### src/rtl/debounce_pkg.sv
// Shared constants and parameter-derivation helpers for the switch debouncer bank.
package debounce_pkg;

   localparam int DEF_SYNC_STAGES = 2;
   localparam int DEF_SIM_TICKS   = 2;
   localparam int DEF_DEBOUNCE_MS = 10;

   // Length of the stability window in clock cycles.
   function automatic int db_ticks(input int clk_hz, input int ms, input int sim, input int sim_ticks);
      return (sim != 0) ? sim_ticks : (clk_hz / 1000) * ms;
   endfunction

   // Counter must hold 0..ticks-1; never narrower than one bit.
   function automatic int cnt_width(input int ticks);
      return (ticks < 2) ? 1 : $clog2(ticks);
   endfunction

endpackage

### src/rtl/debounce_channel.sv
// One debounce channel: synchroniser chain, stability counter, debounced level and edge pulses.
module debounce_channel
   import debounce_pkg::*;
#(
   parameter int   SYNC_STAGES = DEF_SYNC_STAGES,
   parameter int   DB_TICKS    = DEF_SIM_TICKS,
   parameter int   W           = 1,
   parameter logic RST_VAL     = 1'b0
) (
   input  logic clk,
   input  logic reset,
   input  logic sw_in,
   output logic sw_db,
   output logic sw_rise,
   output logic sw_fall,
   output logic upd
);

   localparam logic [W-1:0] LAST = W'(DB_TICKS - 1);

   logic [SYNC_STAGES-1:0] sync_sr;
   logic [W-1:0]           cnt;
   logic                   sync_last;

   assign sync_last = sync_sr[SYNC_STAGES-1];
   // Level has disagreed for the full window: commit on this edge.
   assign upd       = (sync_last != sw_db) && (cnt == LAST);

   always_ff @(posedge clk) begin
      if (reset) begin
         sync_sr <= {SYNC_STAGES{RST_VAL}};
         sw_db   <= RST_VAL;
         cnt     <= '0;
         sw_rise <= 1'b0;
         sw_fall <= 1'b0;
      end else begin
         sync_sr <= {sync_sr[SYNC_STAGES-2:0], sw_in};
         sw_rise <= upd & sync_last;
         sw_fall <= upd & ~sync_last;
         if (upd) begin
            sw_db <= sync_last;
            cnt   <= '0;
         end else if (sync_last == sw_db) begin
            cnt   <= '0;
         end else begin
            cnt   <= cnt + W'(1);
         end
      end
   end

endmodule

### src/rtl/debounce_bank.sv
// Multi-channel switch/button debouncer with per-channel rise/fall pulses and a shared change flag.
module debounce_bank
   import debounce_pkg::*;
#(
   parameter int              N_CH        = 16,
   parameter int              SYNC_STAGES = DEF_SYNC_STAGES,
   parameter int              CLK_HZ      = 10_000_000,
   parameter int              DEBOUNCE_MS = DEF_DEBOUNCE_MS,
   parameter int              SIMULATION  = 0,
   parameter int              SIM_TICKS   = DEF_SIM_TICKS,
   parameter logic [N_CH-1:0] RST_VAL     = '0
) (
   input  logic            clk,
   input  logic            reset,
   input  logic [N_CH-1:0] sw_in,
   output logic [N_CH-1:0] sw_db,
   output logic [N_CH-1:0] sw_rise,
   output logic [N_CH-1:0] sw_fall,
   output logic            any_change
);

   localparam int DB_TICKS = db_ticks(CLK_HZ, DEBOUNCE_MS, SIMULATION, SIM_TICKS);
   localparam int W        = cnt_width(DB_TICKS);

   if (DB_TICKS < 1) begin : g_bad_ticks
      $error("debounce_bank: debounce window must be at least one cycle");
   end
   if (SYNC_STAGES < 2) begin : g_bad_sync
      $error("debounce_bank: synchroniser needs at least two stages");
   end

   logic [N_CH-1:0] upd;

   for (genvar i = 0; i < N_CH; i++) begin : g_ch
      debounce_channel #(
         .SYNC_STAGES (SYNC_STAGES),
         .DB_TICKS    (DB_TICKS),
         .W           (W),
         .RST_VAL     (RST_VAL[i])
      ) u_ch (
         .clk     (clk),
         .reset   (reset),
         .sw_in   (sw_in[i]),
         .sw_db   (sw_db[i]),
         .sw_rise (sw_rise[i]),
         .sw_fall (sw_fall[i]),
         .upd     (upd[i])
      );
   end

   // Registered from the channels' commit condition so it lines up with the pulses.
   always_ff @(posedge clk) begin
      if (reset) any_change <= 1'b0;
      else       any_change <= |upd;
   end

endmodule

### config.mk
export PLATFORM = asap7
export DESIGN_NAME = debounce_bank
export DESIGN_NICKNAME = d
export VERILOG_FILES = /design/src/rtl/debounce_pkg.sv /design/src/rtl/debounce_channel.sv /design/src/rtl/debounce_bank.sv
export SDC_FILE = /design/constraint.sdc
export NUM_CORES = 1
export LEC_CHECK = 0
export ABC_AREA = 1
export BUFFER_PORTS_ARGS = -buffer_cell BUFx2_ASAP7_75t_R
export CAP_MARGIN = 20
export CORE_MARGIN = 0.75
export CORE_UTILIZATION = 35
export CORNER = TC
export CTS_CLUSTER_SIZE = 24
export DETAILED_ROUTE_END_ITERATION = 16
export PLACE_DENSITY = 0.49
export SLEW_MARGIN = 40
export SYNTH_ARGS = -nofsm -noshare
export SYNTH_HDL_FRONTEND = slang
export SYNTH_HIERARCHICAL = 1
export SYNTH_MINIMUM_KEEP_SIZE = 0
export SYNTH_SLANG_ARGS = --single-unit
### constraint.sdc
# times in ps, capacitances in fF
create_clock -name clk -period 410 [get_ports clk]
set_clock_uncertainty 5 [all_clocks]
set_input_delay 41 -clock clk [delete_from_list [all_inputs] [get_ports clk]]
set_output_delay 41 -clock clk [all_outputs]
set_load 10 [all_outputs]
### asap7_excerpts/config.mk
# Some lines of asap7/config.mk
# The design's config.mk overrides what is set with ?=.
export DONT_USE_CELLS          = *x1p*_ASAP7* *xp*_ASAP7*
export DONT_USE_CELLS          += SDF* ICG*
export PLACE_DENSITY ?= 0.60
export MIN_ROUTING_LAYER       ?= M2
export MIN_CLK_ROUTING_LAYER   ?= M4
export MAX_ROUTING_LAYER       ?= M7
### asap7_excerpts/tech.lef
# Some lines of asap7/lef/asap7_tech_1x_201209.lef
LAYER M1
  TYPE ROUTING ;
  DIRECTION VERTICAL ;
  PITCH 0.036 ;
  WIDTH 0.018 ;
END M1
LAYER M2
  TYPE ROUTING ;
  DIRECTION HORIZONTAL ;
  WIDTH 0.018 ;
  PITCH 0.045 0.036 ;
END M2
LAYER M3
  TYPE ROUTING ;
  DIRECTION VERTICAL ;
  PITCH 0.036 ;
  WIDTH 0.018 ;
END M3
LAYER M4
  TYPE ROUTING ;
  DIRECTION HORIZONTAL ;
  PITCH 0.048 ;
  WIDTH 0.024 ;
END M4
LAYER M5
  TYPE ROUTING ;
  DIRECTION VERTICAL ;
  PITCH 0.048 ;
  WIDTH 0.024 ;
END M5
LAYER M6
  TYPE ROUTING ;
  DIRECTION HORIZONTAL ;
  PITCH 0.064 ;
  WIDTH 0.032 ;
END M6
LAYER M7
  TYPE ROUTING ;
  DIRECTION VERTICAL ;
  PITCH 0.064 ;
  WIDTH 0.032 ;
  TYPE ROUTING ;
  DIRECTION VERTICAL ;
END M7
# Some lines of asap7/lef/asap7sc7p5t_28_R_1x_220121a.lef
SITE asap7sc7p5t
  CLASS CORE ;
  SIZE 0.054 BY 0.270 ;
END asap7sc7p5t
### asap7_excerpts/setRC.tcl
# Some lines of asap7/setRC.tcl
# Resistance in kohm and capacitance in fF, per um of wire. Final timing uses extracted values instead.
set_layer_rc -layer M2 -resistance 4.62311E-02 -capacitance 1.84542E-01
set_layer_rc -layer M3 -resistance 3.63251E-02 -capacitance 1.53955E-01
set_layer_rc -layer M4 -resistance 2.03083E-02 -capacitance 1.89434E-01
set_layer_rc -layer M5 -resistance 1.93005E-02 -capacitance 1.71593E-01
set_layer_rc -layer M6 -resistance 1.18619E-02 -capacitance 1.76146E-01
set_layer_rc -layer M7 -resistance 1.25311E-02 -capacitance 1.47030E-01
set_wire_rc -signal -resistance 3.23151E-02 -capacitance 1.73323E-01
set_wire_rc -clock -resistance 5.13971E-02 -capacitance 1.44549E-01
### asap7_excerpts/cells.lib
/* An excerpt, not the whole library; the values are those that the flow read. Cells: for some kinds
   of gate, the type with the most total area after synthesis (run 1). Some cells of the worst setup
   path after layout (run 1) are included. Some of that path's arcs have their delay table, with
   only the index points near the path's slews and loads. Units and nominal conditions, the same in
   each file, are given once. Everything else is left out. */
/* asap7/lib/NLDM/asap7sc7p5t_AO_RVT_TT_nldm_211120.lib.gz */
library (asap7sc7p5t_AO_RVT_TT_nldm_211120) {
  delay_model : table_lookup;
  capacitive_load_unit (1,ff);
  leakage_power_unit : "1pW";
  time_unit : "1ps";
  voltage_unit : "1V";
  input_threshold_pct_fall : 50;
  input_threshold_pct_rise : 50;
  nom_temperature : 25;
  nom_voltage : 0.7;
  output_threshold_pct_fall : 50;
  output_threshold_pct_rise : 50;
  slew_lower_threshold_pct_fall : 10;
  slew_lower_threshold_pct_rise : 10;
  slew_upper_threshold_pct_fall : 90;
  slew_upper_threshold_pct_rise : 90;
  operating_conditions (PVT_0P7V_25C) {
    process : 1;
    temperature : 25;
    voltage : 0.7;
  }
  lu_table_template (delay_template_7x7_x1) {
    variable_1 : input_net_transition;
    variable_2 : total_output_net_capacitance;
  }
  cell (AOI21x1_ASAP7_75t_R) {
    area : 0.11664;
    pin (Y) {
      direction : output;
      function : "(!A1 * !B) + (!A2 * !B)";
      timing () {
        related_pin : "A1";
        timing_sense : negative_unate;
        timing_type : combinational;
        cell_fall (delay_template_7x7_x1) {
          index_1 ("10, 20, 40, 80");
          index_2 ("0.72, 1.44");
          values ( \
            "9.59464, 11.6793", \
            "12.3065, 14.8763", \
            "15.9235, 19.3821", \
            "20.5863, 25.2465" \
          );
        }
      }
    }
    pin (A1) {
      direction : input;
      capacitance : 1.11252;
      rise_capacitance : 1.09883;
      fall_capacitance : 1.11252;
    }
    pin (A2) {
      direction : input;
      capacitance : 0.963289;
      rise_capacitance : 0.963289;
      fall_capacitance : 0.962465;
    }
    pin (B) {
      direction : input;
      capacitance : 1.13437;
      rise_capacitance : 1.13437;
      fall_capacitance : 1.1324;
    }
  }
}
/* asap7/lib/NLDM/asap7sc7p5t_INVBUF_RVT_TT_nldm_220122.lib.gz */
library (asap7sc7p5t_INVBUF_RVT_TT_nldm_211120) {
  lu_table_template (delay_template_7x7_x1) {
    variable_1 : input_net_transition;
    variable_2 : total_output_net_capacitance;
  }
  cell (INVx1_ASAP7_75t_R) {
    area : 0.04374;
    pin (Y) {
      direction : output;
      function : "!A";
      timing () {
        related_pin : "A";
        timing_sense : negative_unate;
        timing_type : combinational;
        cell_fall (delay_template_7x7_x1) {
          index_1 ("40, 80, 160");
          index_2 ("1.44, 2.88");
          values ( \
            "17.8226, 24.5832", \
            "23.7179, 33.1966", \
            "31.2389, 44.3655" \
          );
        }
      }
    }
    pin (A) {
      direction : input;
      capacitance : 0.619928;
      rise_capacitance : 0.619928;
      fall_capacitance : 0.619647;
    }
  }
}
/* asap7/lib/NLDM/asap7sc7p5t_SEQ_RVT_TT_nldm_220123.lib */
library (asap7sc7p5t_SEQ_RVT_TT_nldm_220123) {
  lu_table_template (delay_template_7x7) {
    variable_1 : input_net_transition;
    variable_2 : total_output_net_capacitance;
  }
  cell (DFFHQNx1_ASAP7_75t_R) {
    area : 0.2916;
    leakage_power () {
      value : 229.737;
    }
    pin (QN) {
      direction : output;
      function : "IQN";
      timing () {
        related_pin : "CLK";
        timing_sense : non_unate;
        timing_type : rising_edge;
        cell_rise (delay_template_7x7) {
          index_1 ("10, 20, 40");
          index_2 ("1.44, 2.88, 5.76");
          values ( \
            "53.4897, 61.4278, 74.7336", \
            "56.7494, 64.6866, 77.9935", \
            "62.1524, 70.0953, 83.3979" \
          );
        }
      }
    }
    pin (CLK) {
      direction : input;
      capacitance : 0.474736;
      rise_capacitance : 0.474467;
      fall_capacitance : 0.474736;
    }
    pin (D) {
      direction : input;
      capacitance : 0.558822;
      rise_capacitance : 0.558822;
      fall_capacitance : 0.555706;
    }
    ff (IQN,IQNN) {
      clocked_on : "CLK";
      next_state : "!D";
    }
  }
}
/* asap7/lib/NLDM/asap7sc7p5t_SIMPLE_RVT_TT_nldm_211120.lib.gz */
library (asap7sc7p5t_SIMPLE_RVT_TT_nldm_211120) {
  lu_table_template (delay_template_7x7_x1) {
    variable_1 : input_net_transition;
    variable_2 : total_output_net_capacitance;
  }
  cell (NAND2x1_ASAP7_75t_R) {
    area : 0.08748;
    leakage_power () {
      value : 91.2355;
    }
    pin (Y) {
      direction : output;
      function : "(!A) + (!B)";
    }
    pin (A) {
      direction : input;
      capacitance : 0.990183;
      rise_capacitance : 0.990183;
      fall_capacitance : 0.953971;
    }
    pin (B) {
      direction : input;
      capacitance : 0.990331;
      rise_capacitance : 0.988843;
      fall_capacitance : 0.990331;
    }
  }
  cell (NAND2x2_ASAP7_75t_R) {
    area : 0.1458;
    pin (Y) {
      direction : output;
      function : "(!A) + (!B)";
      timing () {
        related_pin : "A";
        timing_sense : negative_unate;
        timing_type : combinational;
        cell_rise (delay_template_7x7_x1) {
          index_1 ("20, 40");
          index_2 ("5.76, 11.52");
          values ( \
            "24.5359, 36.0475", \
            "32.0861, 43.7188" \
          );
        }
      }
    }
    pin (A) {
      direction : input;
      capacitance : 1.92205;
      rise_capacitance : 1.92205;
      fall_capacitance : 1.84754;
    }
    pin (B) {
      direction : input;
      capacitance : 2.03952;
      rise_capacitance : 2.03814;
      fall_capacitance : 2.03952;
    }
  }
  cell (NOR2x1_ASAP7_75t_R) {
    area : 0.08748;
    leakage_power () {
      value : 82.0628;
    }
    pin (Y) {
      direction : output;
      function : "(!A * !B)";
      timing () {
        related_pin : "A";
        timing_sense : negative_unate;
        timing_type : combinational;
        cell_rise (delay_template_7x7_x1) {
          index_1 ("10, 20, 40");
          index_2 ("1.44, 2.88, 5.76");
          values ( \
            "13.9278, 19.6124, 30.8605", \
            "16.6966, 22.4117, 33.688", \
            "20.6124, 27.3509, 39.1046" \
          );
        }
      }
    }
    pin (A) {
      direction : input;
      capacitance : 1.00136;
      rise_capacitance : 0.963743;
      fall_capacitance : 1.00136;
    }
    pin (B) {
      direction : input;
      capacitance : 1.01718;
      rise_capacitance : 1.01718;
      fall_capacitance : 1.01471;
    }
  }
  cell (XOR2x2_ASAP7_75t_R) {
    area : 0.16038;
    leakage_power () {
      value : 239.295;
    }
    pin (Y) {
      direction : output;
      function : "(A * !B) + (!A * B)";
    }
    pin (A) {
      direction : input;
      capacitance : 0.920837;
      rise_capacitance : 0.839147;
      fall_capacitance : 0.920837;
    }
    pin (B) {
      direction : input;
      capacitance : 0.972031;
      rise_capacitance : 0.972031;
      fall_capacitance : 0.964337;
    }
  }
}
Word-level counts from Yosys, hierarchy flattened:

Index checks and enable logic that the tools add are counted.

* flip-flop bits (word level): 353

* bitwise operators: 48
* reduce and logical (&&, ||, !) cells: 33
* $add $sub $neg: 16
* eq/ne operators: 48

Operators by type and width (number)
* $add 17x1->17 const B: 16
* $eq 17x17->1 const B: 16
* $reduce_or 3->1: 16
* $and 1x1->1: 32
* $eq 1x1->1: 16
* $logic_and 1x1->1: 16
* $ne 1x1->1: 16
* $not 1->1: 16
* $reduce_or 16->1: 1

Depth between registers and ports, before layout:

Gate-level depths: netlist (run 1).

* depth after elaboration: 3
* mapped depth: 11
* depth with buffers taken out: 10

Hierarchy:

Netlist (run 1), hierarchy kept.

By module, submodules not included
* debounce_channel (g_ch[0].u_ch ...): cells an instance 152, sequential area each 6.415 um^2, instances 15, area an instance 19.304 um^2
* debounce_channel (g_ch[9].u_ch): cells an instance 157, sequential area each 6.415 um^2, instances 1, area an instance 19.741 um^2
* debounce_bank: cells an instance 17, sequential area each 0.292 um^2, instances 1, area an instance 1.677 um^2

Least setup slack after synthesis (run 1):

Ideal clock, no wire load.

* path type: reg-to-reg
* start point: register g_ch[9].u_ch.sync_sr[1]
* end point: register g_ch[9].u_ch.cnt[13]
* period minus slack after synthesis: 258.9 ps
* library setup time: 20.8 ps
* cell stages (with the launch flop): 8
* data required time: 384.2 ps
* setup slack: 151.1 ps
* data arrival time: 233.1 ps
* cells stage by stage: DFFHQNx1 > XOR2x1 > INVx1 > NOR2x2 > NAND2x1 > OAI21x1 > BUFx6f > AOI21x1

* word-level cells in the longest chain between the ends: 3

Ends and longest elaborated chain
* start, declared: RTL line debounce_channel.sv:21 `logic [SYNC_STAGES-1:0] sync_sr;`
* start signal, assigned: RTL line debounce_channel.sv:31 `sync_sr <= {SYNC_STAGES{RST_VAL}};`
* start signal, assigned: RTL line debounce_channel.sv:37 `sync_sr <= {sync_sr[SYNC_STAGES-2:0], sw_in};`
* $ne 1x1->1: RTL line debounce_channel.sv:27 `assign upd = (sync_last != sw_db) && (cnt == LAST);`
* $logic_and 1x1->1: RTL line debounce_channel.sv:27
* $reduce_or 3->1 (no source line) (*)
* end signal, assigned: RTL line debounce_channel.sv:46 `cnt <= cnt + W'(1);`
* end, declared: RTL line debounce_channel.sv:22 `logic [W-1:0] cnt;`

Every way passes the cells marked *; elsewhere a longest branch is shown, timed or not.
A chain may end at the register's enable or synchronous reset.

Worst setup path after layout (run 1):

* start point: register g_ch[10].u_ch.cnt[0]
* end point: register any_change

* word-level cells in the longest chain between the ends: 3

Ends and longest elaborated chain
* start, declared: RTL line debounce_channel.sv:22
* start signal, assigned: RTL line debounce_channel.sv:46
* $eq 17x17->1: RTL line debounce_channel.sv:27
* $logic_and 1x1->1: RTL line debounce_channel.sv:27
* net upd[10]: RTL line debounce_bank.sv:32 `logic [N_CH-1:0] upd;`
* $reduce_or 16->1: RTL line debounce_bank.sv:54 `else any_change <= |upd;`
* end signal, assigned: RTL line debounce_bank.sv:54
* end, declared: RTL line debounce_bank.sv:19 `output logic any_change`

The timed path passes the listed nets, and every way through them passes these cells.

Use of the excerpt's cells after synthesis (run 1):

Cells by type
* DFFHQNx1: number 353, area 102.935 um^2
* NOR2x1: number 602, area 52.663 um^2
* NAND2x1: number 290, area 25.369 um^2
* XOR2x2: number 128, area 20.529 um^2
* INVx1: number 356, area 15.571 um^2
* AOI21x1: number 65, area 7.582 um^2
* NAND2x2: number 16, area 2.333 um^2
* types not in the excerpt (17): number 644, area 83.995 um^2
* all cells: number 2454, area 310.977 um^2

Worst setup path after layout (run 1), arc by arc:

Extracted parasitics: loads include the wires, and delays are computed at the effective capacitance, not at the whole load.

* path type: reg-to-reg
* clock arrival at the launching flip-flop: 93.5 ps

Arc by arc
* DFFHQNx1: pins CLK to QN, transitions rise to rise, input wire delay 0.0 ps, input transition 14.5 ps, fanout 4, load 4.43 fF, arc delay 69.9 ps
* NOR2x2: pins B to Y, transitions rise to fall, input wire delay 0.5 ps, input transition 51.8 ps, fanout 5, load 5.61 fF, arc delay 28.2 ps
* NAND2x2: pins A to Y, transitions fall to rise, input wire delay 0.7 ps, input transition 32.1 ps, fanout 4, load 6.11 fF, arc delay 29.6 ps
* NOR2x2: pins B to Y, transitions rise to fall, input wire delay 0.3 ps, input transition 37.3 ps, fanout 3, load 3.37 fF, arc delay 20.1 ps
* NAND3x1: pins C to Y, transitions fall to rise, input wire delay 0.2 ps, input transition 24.5 ps, fanout 5, load 5.61 fF, arc delay 41.1 ps
* INVx1: pins A to Y, transitions rise to fall, input wire delay 0.7 ps, input transition 63.3 ps, fanout 1, load 1.79 fF, arc delay 23.1 ps
* NOR2x1: pins A to Y, transitions fall to rise, input wire delay 0.4 ps, input transition 27.1 ps, fanout 1, load 1.48 fF, arc delay 18.2 ps
* NAND2x1: pins A to Y, transitions rise to fall, input wire delay 0.2 ps, input transition 19.6 ps, fanout 1, load 1.80 fF, arc delay 14.1 ps
* NOR2x1: pins A to Y, transitions fall to rise, input wire delay 0.3 ps, input transition 18.5 ps, fanout 1, load 1.74 fF, arc delay 17.3 ps
* AOI21x1: pins A1 to Y, transitions rise to fall, input wire delay 0.4 ps, input transition 20.5 ps, fanout 1, load 0.73 fF, arc delay 12.4 ps

* data arrival time: 371.3 ps
* data required time: 484.5 ps
* setup slack: 113.2 ps

==> out/metrics.csv, run 1 <==
stage,metric,value,unit
floorplan,Die ar.,980,um^2
critical_path,worst setup path class,reg2reg,
floorplan,core area,884,um^2
logic_synthesis,synthesized instance count,2454,
finish,synthesis-to-layout area growth,6.02,%
route,DR vias/cell,6.07,
clock_tree,post_cts resized,0,
global_route,GRT overflow,0,
critical_path,critical path peak fanout,5,
logic_synthesis,xor/xnor share of the synthesized area,9.96,%
route,drt drc,0,
logic_synthesis,simple-gate portion of the synthesized area,43.0,%
timing,Hold WS,8.84,ps
timing,TNS Setup,0,ps
logic_synthesis,post-synthesis adder-cell area fraction,0,%
logic_synthesis,synth cell count leaders,"NOR2x1, INVx1, DFFHQNx1",
floorplan,initial core utilization,35.2,%
finish,layout cell share with drive strength beyond 1,19.8,%
clock_tree,Clock Path Buffers,3,
critical_path,WP data arrival,371,ps
clock_tree,clock sinks,353,
floorplan,chip width,31.3,um
route,M4 WL post-DR,152,um
logic_synthesis,Mapped Nets,2472,
route,DRT antenna net count,0,
logic_synthesis,post-synthesis area per instance,0.127,um^2
critical_path,"Largest stage delay, worst path",70,ps
finish,nets@finish,2544,
finish,Final Cell Area,330,um^2
clock_tree,CTS Root Cell,BUFx8,
logic_synthesis,#FFs+latches synth,353,
route,via count,17100,
critical_path,"Slowest-stage cell, CP",DFFHQNx1,
logic_synthesis,share of Yosys cell area claimed by the top area cell type,33.1,%
route,drt wl/cell,1.66,um
logic_synthesis,top post-synthesis cells by area,"DFFHQNx1, NOR2x1, NAND2x1",
timing,Worst Tran Pin Value,179,ps
timing,final hold violation count,0,
route,wire length on M3,2210,um
route,Routed Wire Length,4680,um
clock_tree,CTS tree,done,
place,hpwl dp,3510,um
global_route,vias in the first global route,16800,
floorplan,row count,110,
logic_synthesis,largest family of logic cells by synthesized area,simple AND/OR/NAND/NOR gates,
place,Placed Area,316,um^2
timing,Pins Over Slew Limit,0,
clock_tree,CTS H-tree lvls,1,
logic_synthesis,"Async S/R FF share, synth",0,%
critical_path,critical path capture point type,register,
timing,Final Setup Violations,0,
global_route,largest net degree at the start of global routing,36,
logic_synthesis,"Seq/Total Area, Yosys",33.1,%
power,Power Density,5970,nW/um^2
logic_synthesis,"Warnings, synthesis",48,
logic_synthesis,Synth area leader,DFFHQNx1,
timing,Final period util,72.4,%
worst_hold_path,worst min path class,in2reg,
logic_synthesis,post-synthesis compound-gate area fraction,5.94,%
logic_synthesis,Synth cell types,24,
timing,Max Fclk,3370,MHz
power,Leak,0.269,uW
global_route,first-pass GRT wire length,7900,um
timing,Slew headroom,43.9,%
logic_synthesis,Synth Cell Area,311,um^2
logic_synthesis,most frequent cell after synthesis,NOR2x1,
floorplan,I/O pin count,67,
power,Final Power,1970,uW
route,drt pass-1 iters,4,
place,IO buf count,66,
timing,crit path time final,297,ps
critical_path,Startpoint Class,register,
route,Routed M2 length,2230,um
finish,filler cell count,4234,
floorplan,die height,31.3,um
clock_tree,TritonCTS buffer count,23,
critical_path,worst-path cell chain,NOR2x2 -> NAND2x2 -> NOR2x2 -> NAND3x1 -> INVx1 -> NOR2x1 -> NAND2x1 -> NOR2x1 -> AOI21x1,
place,routability cong.,0.523,
finish,Ant. Diodes,0,
logic_synthesis,Synth Flop Type,DFFHQNx1,
timing,RSZ-0062 raised after global routing,false,
flow_run,Max-cap violations,0,
run_status,status,"complete, no violations",
clock_tree,register clock-pin slew on the reported worst setup and hold paths,15,ps
power,Max IR drop VDD,2.97,mV
critical_path,WP data required,485,ps
clock_tree,later-pin clock latency in the skew report,95,ps
route,1st-iter DRT viols,244,
global_route,total global-route track usage,5.90,%
[critical path, delay by kind of cell, from the launching register on]
| family | cells | cell delay (ps) |
|---|---|---|
| flops | 1 | 70 |
| compound gates | 1 | 12 |
| buf+inv | 1 | 23 |
| simple gates | 7 | 169 |
[cell type report]
type                    count  area [um^2]  area share, %
well taps                 276         8.05           2.44
inverters                 356         15.6           4.72
clock buffers              39         9.97           3.02
clock inverters             1       0.0729         0.0221
repair buffers            128         9.89           3.00
multi-input cells        1664          183           55.6
flip-flops and latches    353          103           31.2
[power breakdown]
part | leakage, uW | switching (uW) | internal, uW
clock network | 0.0154 | 378 | 506
logic | 0.176 | 30.2 | 19.3
registers | 0.0774 | 6.50 | 1030
total | 0.269 | 414 | 1550
[worst paths after layout]
check	startpoint	endpoint	slack, ps	depth (start not counted)
max	g_ch[10].u_ch/cnt[0]$_SDFF_PP0_	any_change$_SDFF_PP0_	113	9
min	sw_in[5]	g_ch[5].u_ch/sync_sr[0]$_SDFF_PP0_	9	6
max reg2reg	g_ch[10].u_ch/cnt[0]$_SDFF_PP0_	any_change$_SDFF_PP0_	113	9
min reg2reg	g_ch[5].u_ch/sync_sr[0]$_SDFF_PP0_	g_ch[5].u_ch/sync_sr[1]$_SDFF_PP0_	36	1
[logic make-up after synthesis]
| logic type | Yosys count |
|---|---|
| buffers and inverters | 437 |
| AND/OR/NAND/NOR | 1309 |
| flip-flops | 353 |
| AO/OA/AOI/OAI | 162 |
| XOR/XNOR | 193 |
[registers in the layout, indices dropped and copies added (netlist names)]
name               flops
g_ch.u_ch/sw_rise     16
g_ch.u_ch/sw_db       16
g_ch.u_ch/sync_sr     32
g_ch.u_ch/cnt        272
any_change             1
g_ch.u_ch/sw_fall     16
[metal layers]
| metal | track usage [%] | part of all wire [%] | vias to the layer above |
|---|---|---|---|
| M7 | 0 | 0 | - |
| M6 | 0 | 0 | 0 |
| M5 | 0.819 | 1.9 | 0 |
| M4 | 1.10 | 3.2 | 74 |
| M3 | 11.8 | 47 | 215 |
| M2 | 14.9 | 48 | 9268 |
| M1 | - | - | 7548 |
[cells in the final DEF, fill, tap and decap left out]
| cell | synthesis | final |
|---|---|---|
| NOR2x1 | 602 | 602 |
| INVx1 | 356 | 356 |
| DFFHQNx1 | 353 | 353 |
| NAND2x1 | 290 | 290 |
| NAND3x1 | 129 | 129 |
| XOR2x2 | 128 | 128 |
| BUFx2 | 16 | 122 |
| OAI21x1 | 82 | 82 |
| NOR3x1 | 79 | 79 |
| AOI21x1 | 65 | 65 |
| XNOR2x2 | 64 | 64 |
| AND2x2 | 51 | 51 |
| AND3x1 | 49 | 49 |
| NOR2x2 | 47 | 47 |
| BUFx16f | 0 | 20 |
| NAND2x2 | 16 | 16 |
| OR2x2 | 15 | 15 |
| AND4x2 | 15 | 15 |
| AO21x1 | 15 | 15 |
| OR3x1 | 15 | 15 |
| BUFx10 | 0 | 8 |
| BUFx4f | 0 | 5 |
| BUFx6f | 17 | 5 |
| BUFx8 | 16 | 3 |
| BUFx24 | 0 | 2 |
| INVx3 | 0 | 1 |
| XOR2x1 | 1 | 1 |
| AND4x1 | 1 | 1 |
| BUFx5 | 0 | 1 |
| BUFx3 | 32 | 1 |
[metrics by stage]
stage | util [%] | setup slack [ps] | instances
floorplan | - | 151 | 2454
global placement | 35.7 | 117 | 2719
detailed placement | 35.7 | 117 | 2722
CTS | 37.3 | 106 | 2817
global route | 37.3 | 95.4 | 2817
finish | 37.3 | 113 | 2817
[timing repair]
action                                 in CTS  in global routing
setup buffers                               0                  0
hold buffers                               55                  0
endpoints found under the hold margin      21                  0
Note: power is estimated with default switching activity, not from simulation.
==> run 2: changes to the inputs <==
==> constraint.sdc (replaced) <==
# times in ps, capacitances in fF
create_clock -name clk -period 275 [get_ports clk]
set_clock_uncertainty 5 [all_clocks]
set_input_delay 27.5 -clock clk [delete_from_list [all_inputs] [get_ports clk]]
set_output_delay 27.5 -clock clk [all_outputs]
set_load 10 [all_outputs]
==> run 2 against run 1 <==
Net effect:
- non-clock buffer count grew 199
- count of clock-buffer cells in the layout shrank 5
- combinational power grew 89%
- worst hold slack lost 0.12 ps
- cell count grew 7.1%
- largest cell class unchanged
==> out/metrics.csv, run 2 (synthesized netlist as in run 1, its figures left out) <==
stage,metric,value,unit,change
power,Switching Fraction,22.0,%,+0.97 points
place,Placed Area,330,um^2,+4.6%
power,Max IR drop VDD,3.89,mV,+31%
critical_path,"Largest stage delay, worst path",69,ps,about the same
route,Top Metal Used,M5,,
clock_tree,CTS tree,done,,
floorplan,core area,884,um^2,unchanged
route,via count,17900,,+4.4%
global_route,GRT overflow,0,,unchanged
timing,Final period util,95.0,%,+23 points
run_status,status,"complete, no violations",,
critical_path,critical path capture point type,register,,
global_route,total global-route track usage,6.11,%,+0.21 points
floorplan,I/O pin count,67,,unchanged
clock_tree,Clock Path Buffers,3,,unchanged
clock_tree,TritonCTS buffer count,23,,unchanged
power,Flop pwr share,53.7,%,+1.2 points
power,combinational fraction of design power,3.3,%,+0.8 points
finish,"most common cell after layout, fill and taps aside",NOR2x1,,
critical_path,FF-to-FF path depth,9,,unchanged
global_route,largest net degree at the start of global routing,22,,-39%
critical_path,WP data arrival,338,ps,-33 ps
place,IO buf count,66,,unchanged
power,Leak,0.307,uW,+14%
power,switching pwr,631,uW,+52%
clock_tree,CTS H-tree lvls,1,,unchanged
place,pre-CTS WS,7.28,ps,-110 ps
timing,Hold WS,8.72,ps,-0.117 ps
timing,RSZ-0062 raised after global routing,true,,
route,DR vias/cell,5.92,,-2.5%
place,hpwl dp,3740,um,+6.5%
route,1st-iter DRT viols,242,,-0.82%
route,Routed M2 length,2260,um,+1.5%
timing,crit path time final,261,ps,-35.6 ps
critical_path,critical path's top delay family,simple AND/OR/NAND/NOR gates,,
worst_hold_path,hold depth,7,,+1
floorplan,die height,31.3,um,unchanged
clock_tree,clock sinks,353,,unchanged
timing,Final Setup Violations,0,,unchanged
worst_hold_path,worst min path class,in2reg,,
route,M4 WL post-DR,153,um,+0.66%
route,drt pass-1 iters,3,,-1
floorplan,initial core utilization,35.2,%,unchanged
floorplan,chip width,31.3,um,unchanged
finish,synthesis-to-layout area growth,11.5,%,
critical_path,critical path peak fanout,5,,unchanged
finish,Final Cell Area,347,um^2,+5.2%
critical_path,Startpoint Class,register,,
critical_path,WP data required,352,ps,-132 ps
power,Clock power frac,43.0,%,-1.9 points
finish,max reg flops,272,,unchanged
floorplan,Die ar.,980,um^2,unchanged
critical_path,Worst path depth,9,,unchanged
finish,most frequent cells in the layout,"NOR2x1, INVx1, DFFHQNx1",,
finish,largest register by flop count,g_ch.u_ch/cnt,,
finish,Ant. Diodes,0,,unchanged
route,wire length on M3,2330,um,+5.1%
timing,final hold violation count,0,,unchanged
finish,Top Registers,"g_ch.u_ch/cnt x272, g_ch.u_ch/sync_sr x32",,
critical_path,worst-path cell chain,NOR2x2 -> NAND2x2 -> NOR2x2 -> NAND3x1 -> INVx1 -> NOR2x1 -> NAND2x1 -> NOR2x1 -> AOI21x1,,
floorplan,row count,110,,unchanged
timing,Pins Over Slew Limit,0,,unchanged
route,drt drc,0,,unchanged
finish,nets@finish,2743,,+7.8%
clock_tree,CTS Root Cell,BUFx8,,
clock_tree,later-pin clock latency in the skew report,95,ps,about the same
route,DRT antenna net count,0,,unchanged
power,Pint,2230,uW,+44%
route,Routed Wire Length,4850,um,+3.5%
finish,layout cell share with drive strength beyond 1,25.9,%,+6.0 points
route,drt wl/cell,1.61,um,-3.3%
timing,setup ws final,13.9,ps,-99.4 ps
power,Power Density,8260,nW/um^2,+38%
place,routability cong.,0.535,,+2.4%
timing,Worst Tran Pin Value,91.1,ps,-88.3 ps
flow_run,Max-cap violations,0,,unchanged
critical_path,"Slowest-stage cell, CP",DFFHQNx1,,
critical_path,critical path buffer and inverter count,1,,unchanged
timing,Slew headroom,71.5,%,+28 points
critical_path,worst setup path class,reg2reg,,
clock_tree,register clock-pin slew on the reported worst setup and hold paths,16,ps,about the same
global_route,vias in the first global route,17700,,+5.2%
global_route,first-pass GRT wire length,8140,um,+3.0%
timing,Max Fclk,3830,MHz,+14%
[run 2: cell types whose count changed in the layout (fill, tap and decap cells not counted), sizes merged]
cell and delta:
BUF +194, INV +5
[run 2: layout make-up]
type	count	area, um^2
multi-input combinational	1664	183
tap	276	8.05
fill	4367	537
inverter	356	15.6
clock buffer	34	8.63
clock inverter	6	0.554
timing repair buffer	327	27.5
sequential	353	103
[run 2: per-layer routing]
| metal | vias to the layer above | global-route usage [%] |
|---|---|---|
| M6 | 0 | 0 |
| M4 | 73 | 0.941 |
| M1 | 7945 | - |
| M5 | 0 | 0.955 |
| M3 | 259 | 12.4 |
| M7 | - | 0 |
| M2 | 9577 | 15.3 |
[run 2: tightest hold or removal path: cells and delay by family]
family / cells / cell delay (ps)
simple gates: 1 / 7
buf+inv: 6 / 87
[run 2: metrics by stage]
stage / std cells / util, % / setup TNS (ps) / total power (uW)
detailed placement: 2882 / 37.4 / 0 / 1670
global route: 3016 / 39.2 / -1.16 / 2950
finish: 3016 / 39.2 / 0 / 2860
CTS: 2991 / 39.0 / 0 / 2900
global placement: 2882 / 37.4 / 0 / 1670
floorplan: 2454 / - / 0 / 1650
[run 2: worst paths after layout]
path                                           start                             endpoint  slack, ps
setup reg to reg     g_ch[12].u_ch/cnt[0]$_SDFF_PP0_                any_change$_SDFF_PP0_         14
setup / recovery     g_ch[12].u_ch/cnt[0]$_SDFF_PP0_                any_change$_SDFF_PP0_         14
hold reg to reg   g_ch[0].u_ch/sync_sr[0]$_SDFF_PP0_   g_ch[0].u_ch/sync_sr[1]$_SDFF_PP0_         37
hold / removal                             sw_in[13]  g_ch[13].u_ch/sync_sr[0]$_SDFF_PP0_          9
[run 2: power groups by stage]
stage / registers, uW / logic (uW) / clock network [uW]
finish: 1540 / 94.0 / 1230
global route: 1530 / 99.8 / 1320
CTS: 1540 / 94.4 / 1270
detailed placement: 1590 / 78.2 / 0
global placement: 1590 / 78.2 / 0
floorplan: 1590 / 61.7 / 0
[run 2: what timing repair did]
| item | 4_1_cts | 5_1_grt |
|---|---|---|
| gates resized for setup | 0 | 7 |
| endpoints found under the setup margin | 1 | 2 |
| hold endpoints to repair | 25 | 0 |
| setup buffers | 2 | 25 |
| hold buffers | 67 | 0 |
| pin swaps | 1 | 7 |
==> run 3: changes to the inputs <==
--- a/config.mk
+++ b/config.mk
@@ -8,12 +8,14 @@
 export ABC_AREA = 1
 export BUFFER_PORTS_ARGS = -buffer_cell BUFx2_ASAP7_75t_R
 export CAP_MARGIN = 20
+export CELL_PAD_IN_SITES_DETAIL_PLACEMENT = 1
+export CELL_PAD_IN_SITES_GLOBAL_PLACEMENT = 2
 export CORE_MARGIN = 0.75
 export CORE_UTILIZATION = 35
 export CORNER = TC
 export CTS_CLUSTER_SIZE = 24
 export DETAILED_ROUTE_END_ITERATION = 16
-export PLACE_DENSITY = 0.49
+export PLACE_DENSITY = 0.68
 export SLEW_MARGIN = 40
 export SYNTH_ARGS = -nofsm -noshare
 export SYNTH_HDL_FRONTEND = slang
==> run 3 against run 2 <==
Net effect:
- total power is 4.3% higher
- combinational power is 2.3% lower
- global-route usage is 0.46 points higher
- sequential share of layout area is 0.089 points higher
- setup slack worse by 1.1 ps
- worst hold slack worse by 2.8 ps
- critical path type unchanged
- largest cell class unchanged
- highest routed layer unchanged
==> out/metrics.csv, run 3 (synthesized netlist as in run 1, its figures left out) <==
stage,metric,value,unit,change
run_status,status,"complete, no violations",,
finish,Final Cell Area,346,um^2,-0.33%
clock_tree,register clock-pin slew on the reported worst setup and hold paths,17,ps,about the same
timing,TNS Setup,0,ps,unchanged
finish,largest register by flop count,g_ch.u_ch/cnt,,
timing,Pins Over Slew Limit,0,,unchanged
floorplan,row count,110,,unchanged
power,combinational fraction of design power,3.1,%,-0.2 points
floorplan,core area,884,um^2,unchanged
critical_path,FF-to-FF path depth,9,,unchanged
critical_path,critical path peak fanout,5,,unchanged
finish,max reg flops,272,,unchanged
route,Routed M2 length,2320,um,+2.5%
clock_tree,post_cts resized,0,,unchanged
finish,final core utilization,39.1,%,-0.13 points
power,Power Density,8650,nW/um^2,+4.7%
place,IO buf count,66,,unchanged
route,DR vias/cell,6.01,,+1.5%
timing,crit path time final,262,ps,+1.10 ps
power,Flop pwr share,51.5,%,-2.2 points
route,M4 WL post-DR,150,um,-2.0%
route,DRT antenna net count,0,,unchanged
clock_tree,later-pin clock latency in the skew report,98,ps,+3 ps
finish,Top Registers,"g_ch.u_ch/cnt x272, g_ch.u_ch/sync_sr x32",,
clock_tree,TritonCTS buffer count,24,,+4.3%
clock_tree,CTS Root Cell,BUFx8,,
critical_path,FF-to-FF Start,g_ch[11].u_ch/cnt[1]$_SDFF_PP0_,,
finish,filler cell count,5334,,+22%
route,drt pass-1 iters,3,,unchanged
finish,layout cell share with drive strength beyond 1,25.1,%,-0.79 points
clock_tree,CTS tree,done,,
power,switching pwr,645,uW,+2.2%
place,hpwl dp,4040,um,+8.2%
timing,final hold violation count,0,,unchanged
critical_path,Startpoint Class,register,,
place,Placed Area,329,um^2,-0.24%
worst_hold_path,worst min path class,in2reg,,
route,drt wl/cell,1.73,um,+7.9%
timing,Final period util,95.4,%,+0.40 points
route,1st-iter DRT viols,184,,-24%
route,Routed Wire Length,5200,um,+7.1%
floorplan,I/O pin count,67,,unchanged
worst_hold_path,hold_sp,reset,,
finish,nets@finish,2720,,-0.84%
power,Max IR drop VDD,5.64,mV,+45%
timing,Max Fclk,3810,MHz,-0.42%
worst_hold_path,Worst Hold Path EP,g_ch[6].u_ch/cnt[4]$_SDFF_PP0_,,
timing,Worst Tran Pin Value,74.4,ps,-16.7 ps
finish,most frequent cells in the layout,"NOR2x1, INVx1, DFFHQNx1",,
critical_path,WP data arrival,340,ps,+2 ps
critical_path,critical path capture point type,register,,
critical_path,worst reg-to-reg setup slack,13,ps,about the same
critical_path,WP data required,353,ps,about the same
route,wire length on M3,2630,um,+13%
floorplan,chip width,31.3,um,unchanged
global_route,first-pass GRT wire length,8740,um,+7.3%
worst_hold_path,hold depth,4,,-3
route,via count,18000,,+0.80%
finish,synthesis-to-layout area growth,11.1,%,
clock_tree,CTS H-tree lvls,1,,unchanged
global_route,vias in the first global route,18800,,+6.2%
power,Pint,2340,uW,+4.9%
power,Leak,0.303,uW,-1.1%
critical_path,worst setup path class,reg2reg,,
critical_path,Worst R2R End,any_change$_SDFF_PP0_,,
global_route,GRT overflow,0,,unchanged
global_route,largest net degree at the start of global routing,21,,-4.5%
finish,"most common cell after layout, fill and taps aside",NOR2x1,,
critical_path,critical path startpoint,g_ch[11].u_ch/cnt[1]$_SDFF_PP0_,,
floorplan,initial core utilization,35.2,%,unchanged
floorplan,die height,31.3,um,unchanged
clock_tree,Clock Path Buffers,3,,unchanged
power,Final Power,2990,uW,+4.3%
power,Switching Fraction,21.6,%,-0.45 points
timing,RSZ-0062 raised after global routing,false,,
route,drt drc,0,,unchanged
global_route,total global-route track usage,6.58,%,+0.46 points
floorplan,Die ar.,980,um^2,unchanged
timing,Slew headroom,76.7,%,+5.2 points
clock_tree,clock sinks,353,,unchanged
power,Clock power frac,45.5,%,+2.5 points
finish,Ant. Diodes,0,,unchanged
route,Top Metal Used,M5,,
flow_run,Max-cap violations,0,,unchanged
timing,Final Setup Violations,0,,unchanged
place,routability cong.,0.533,,-0.30%
==> run 3: power by group through the flow <==
stage | Combinational (uW) | Sequential [uW] | Clock, uW
2_1_floorplan | 61.7 | 1590 | 0
3_3_place_gp | 76.1 | 1590 | 0
3_5_place_dp | 76.8 | 1590 | 0
4_1_cts | 93.1 | 1540 | 1400
5_1_grt | 97.8 | 1530 | 1440
6_report | 91.8 | 1540 | 1360
==> run 3: worst max path at each step <==
stage,to
3_3_place_gp,any_change$_SDFF_PP0_
5_1_grt,any_change$_SDFF_PP0_
6_report,any_change$_SDFF_PP0_
4_1_cts,sw_db[11]
3_5_place_dp,any_change$_SDFF_PP0_
2_1_floorplan,g_ch[9].u_ch/cnt[13]$_SDFF_PP0_
==> run 3: timing repair <==
action	4_1_cts	5_1_grt
setup endpoints to repair	0	1
hold buffers	68	0
hold endpoints to repair	40	0
setup buffers	0	9
==> run 3: layer usage <==
metal	global-route usage [%]	vias to the layer above
M7	0	-
M6	0	0
M5	0.983	0
M4	0.949	85
M3	14.3	192
M2	15.4	9818
M1	-	7901
==> run 3: final cells by class <==
| type | instances | area (um^2) | share of cell area (%) |
|---|---|---|---|
| clock buffer | 37 | 9.99 | 2.89 |
| clock inverter | 6 | 0.583 | 0.169 |
| inverter | 356 | 15.6 | 4.51 |
| multi-input combinational | 1664 | 183 | 53.0 |
| sequential | 353 | 103 | 29.8 |
| tap | 276 | 8.05 | 2.33 |
| timing repair buffer | 303 | 25.2 | 7.30 |
==> run 3: critical path, stage by stage, from the launching register on <==
cell,delay (ps)
DFFHQNx1,67
NOR2x2,29
NAND2x2,29
NOR2x2,20
NAND3x1,25
INVx1,14
NOR2x1,18
NAND2x1,13
NOR2x1,14
AOI21x1,12
==> run 3: metrics by stage <==
stage | instances | setup WS (ps) | hold slack, ps
2_1_floorplan | 2454 | 16.1 | 17.2
3_3_place_gp | 2875 | 14.7 | 42.8
3_5_place_dp | 2875 | 12.8 | 43.1
4_1_cts | 2986 | 3.92 | 0.102
5_1_grt | 2995 | 0.229 | 3.34
6_report | 2995 | 12.8 | 5.89
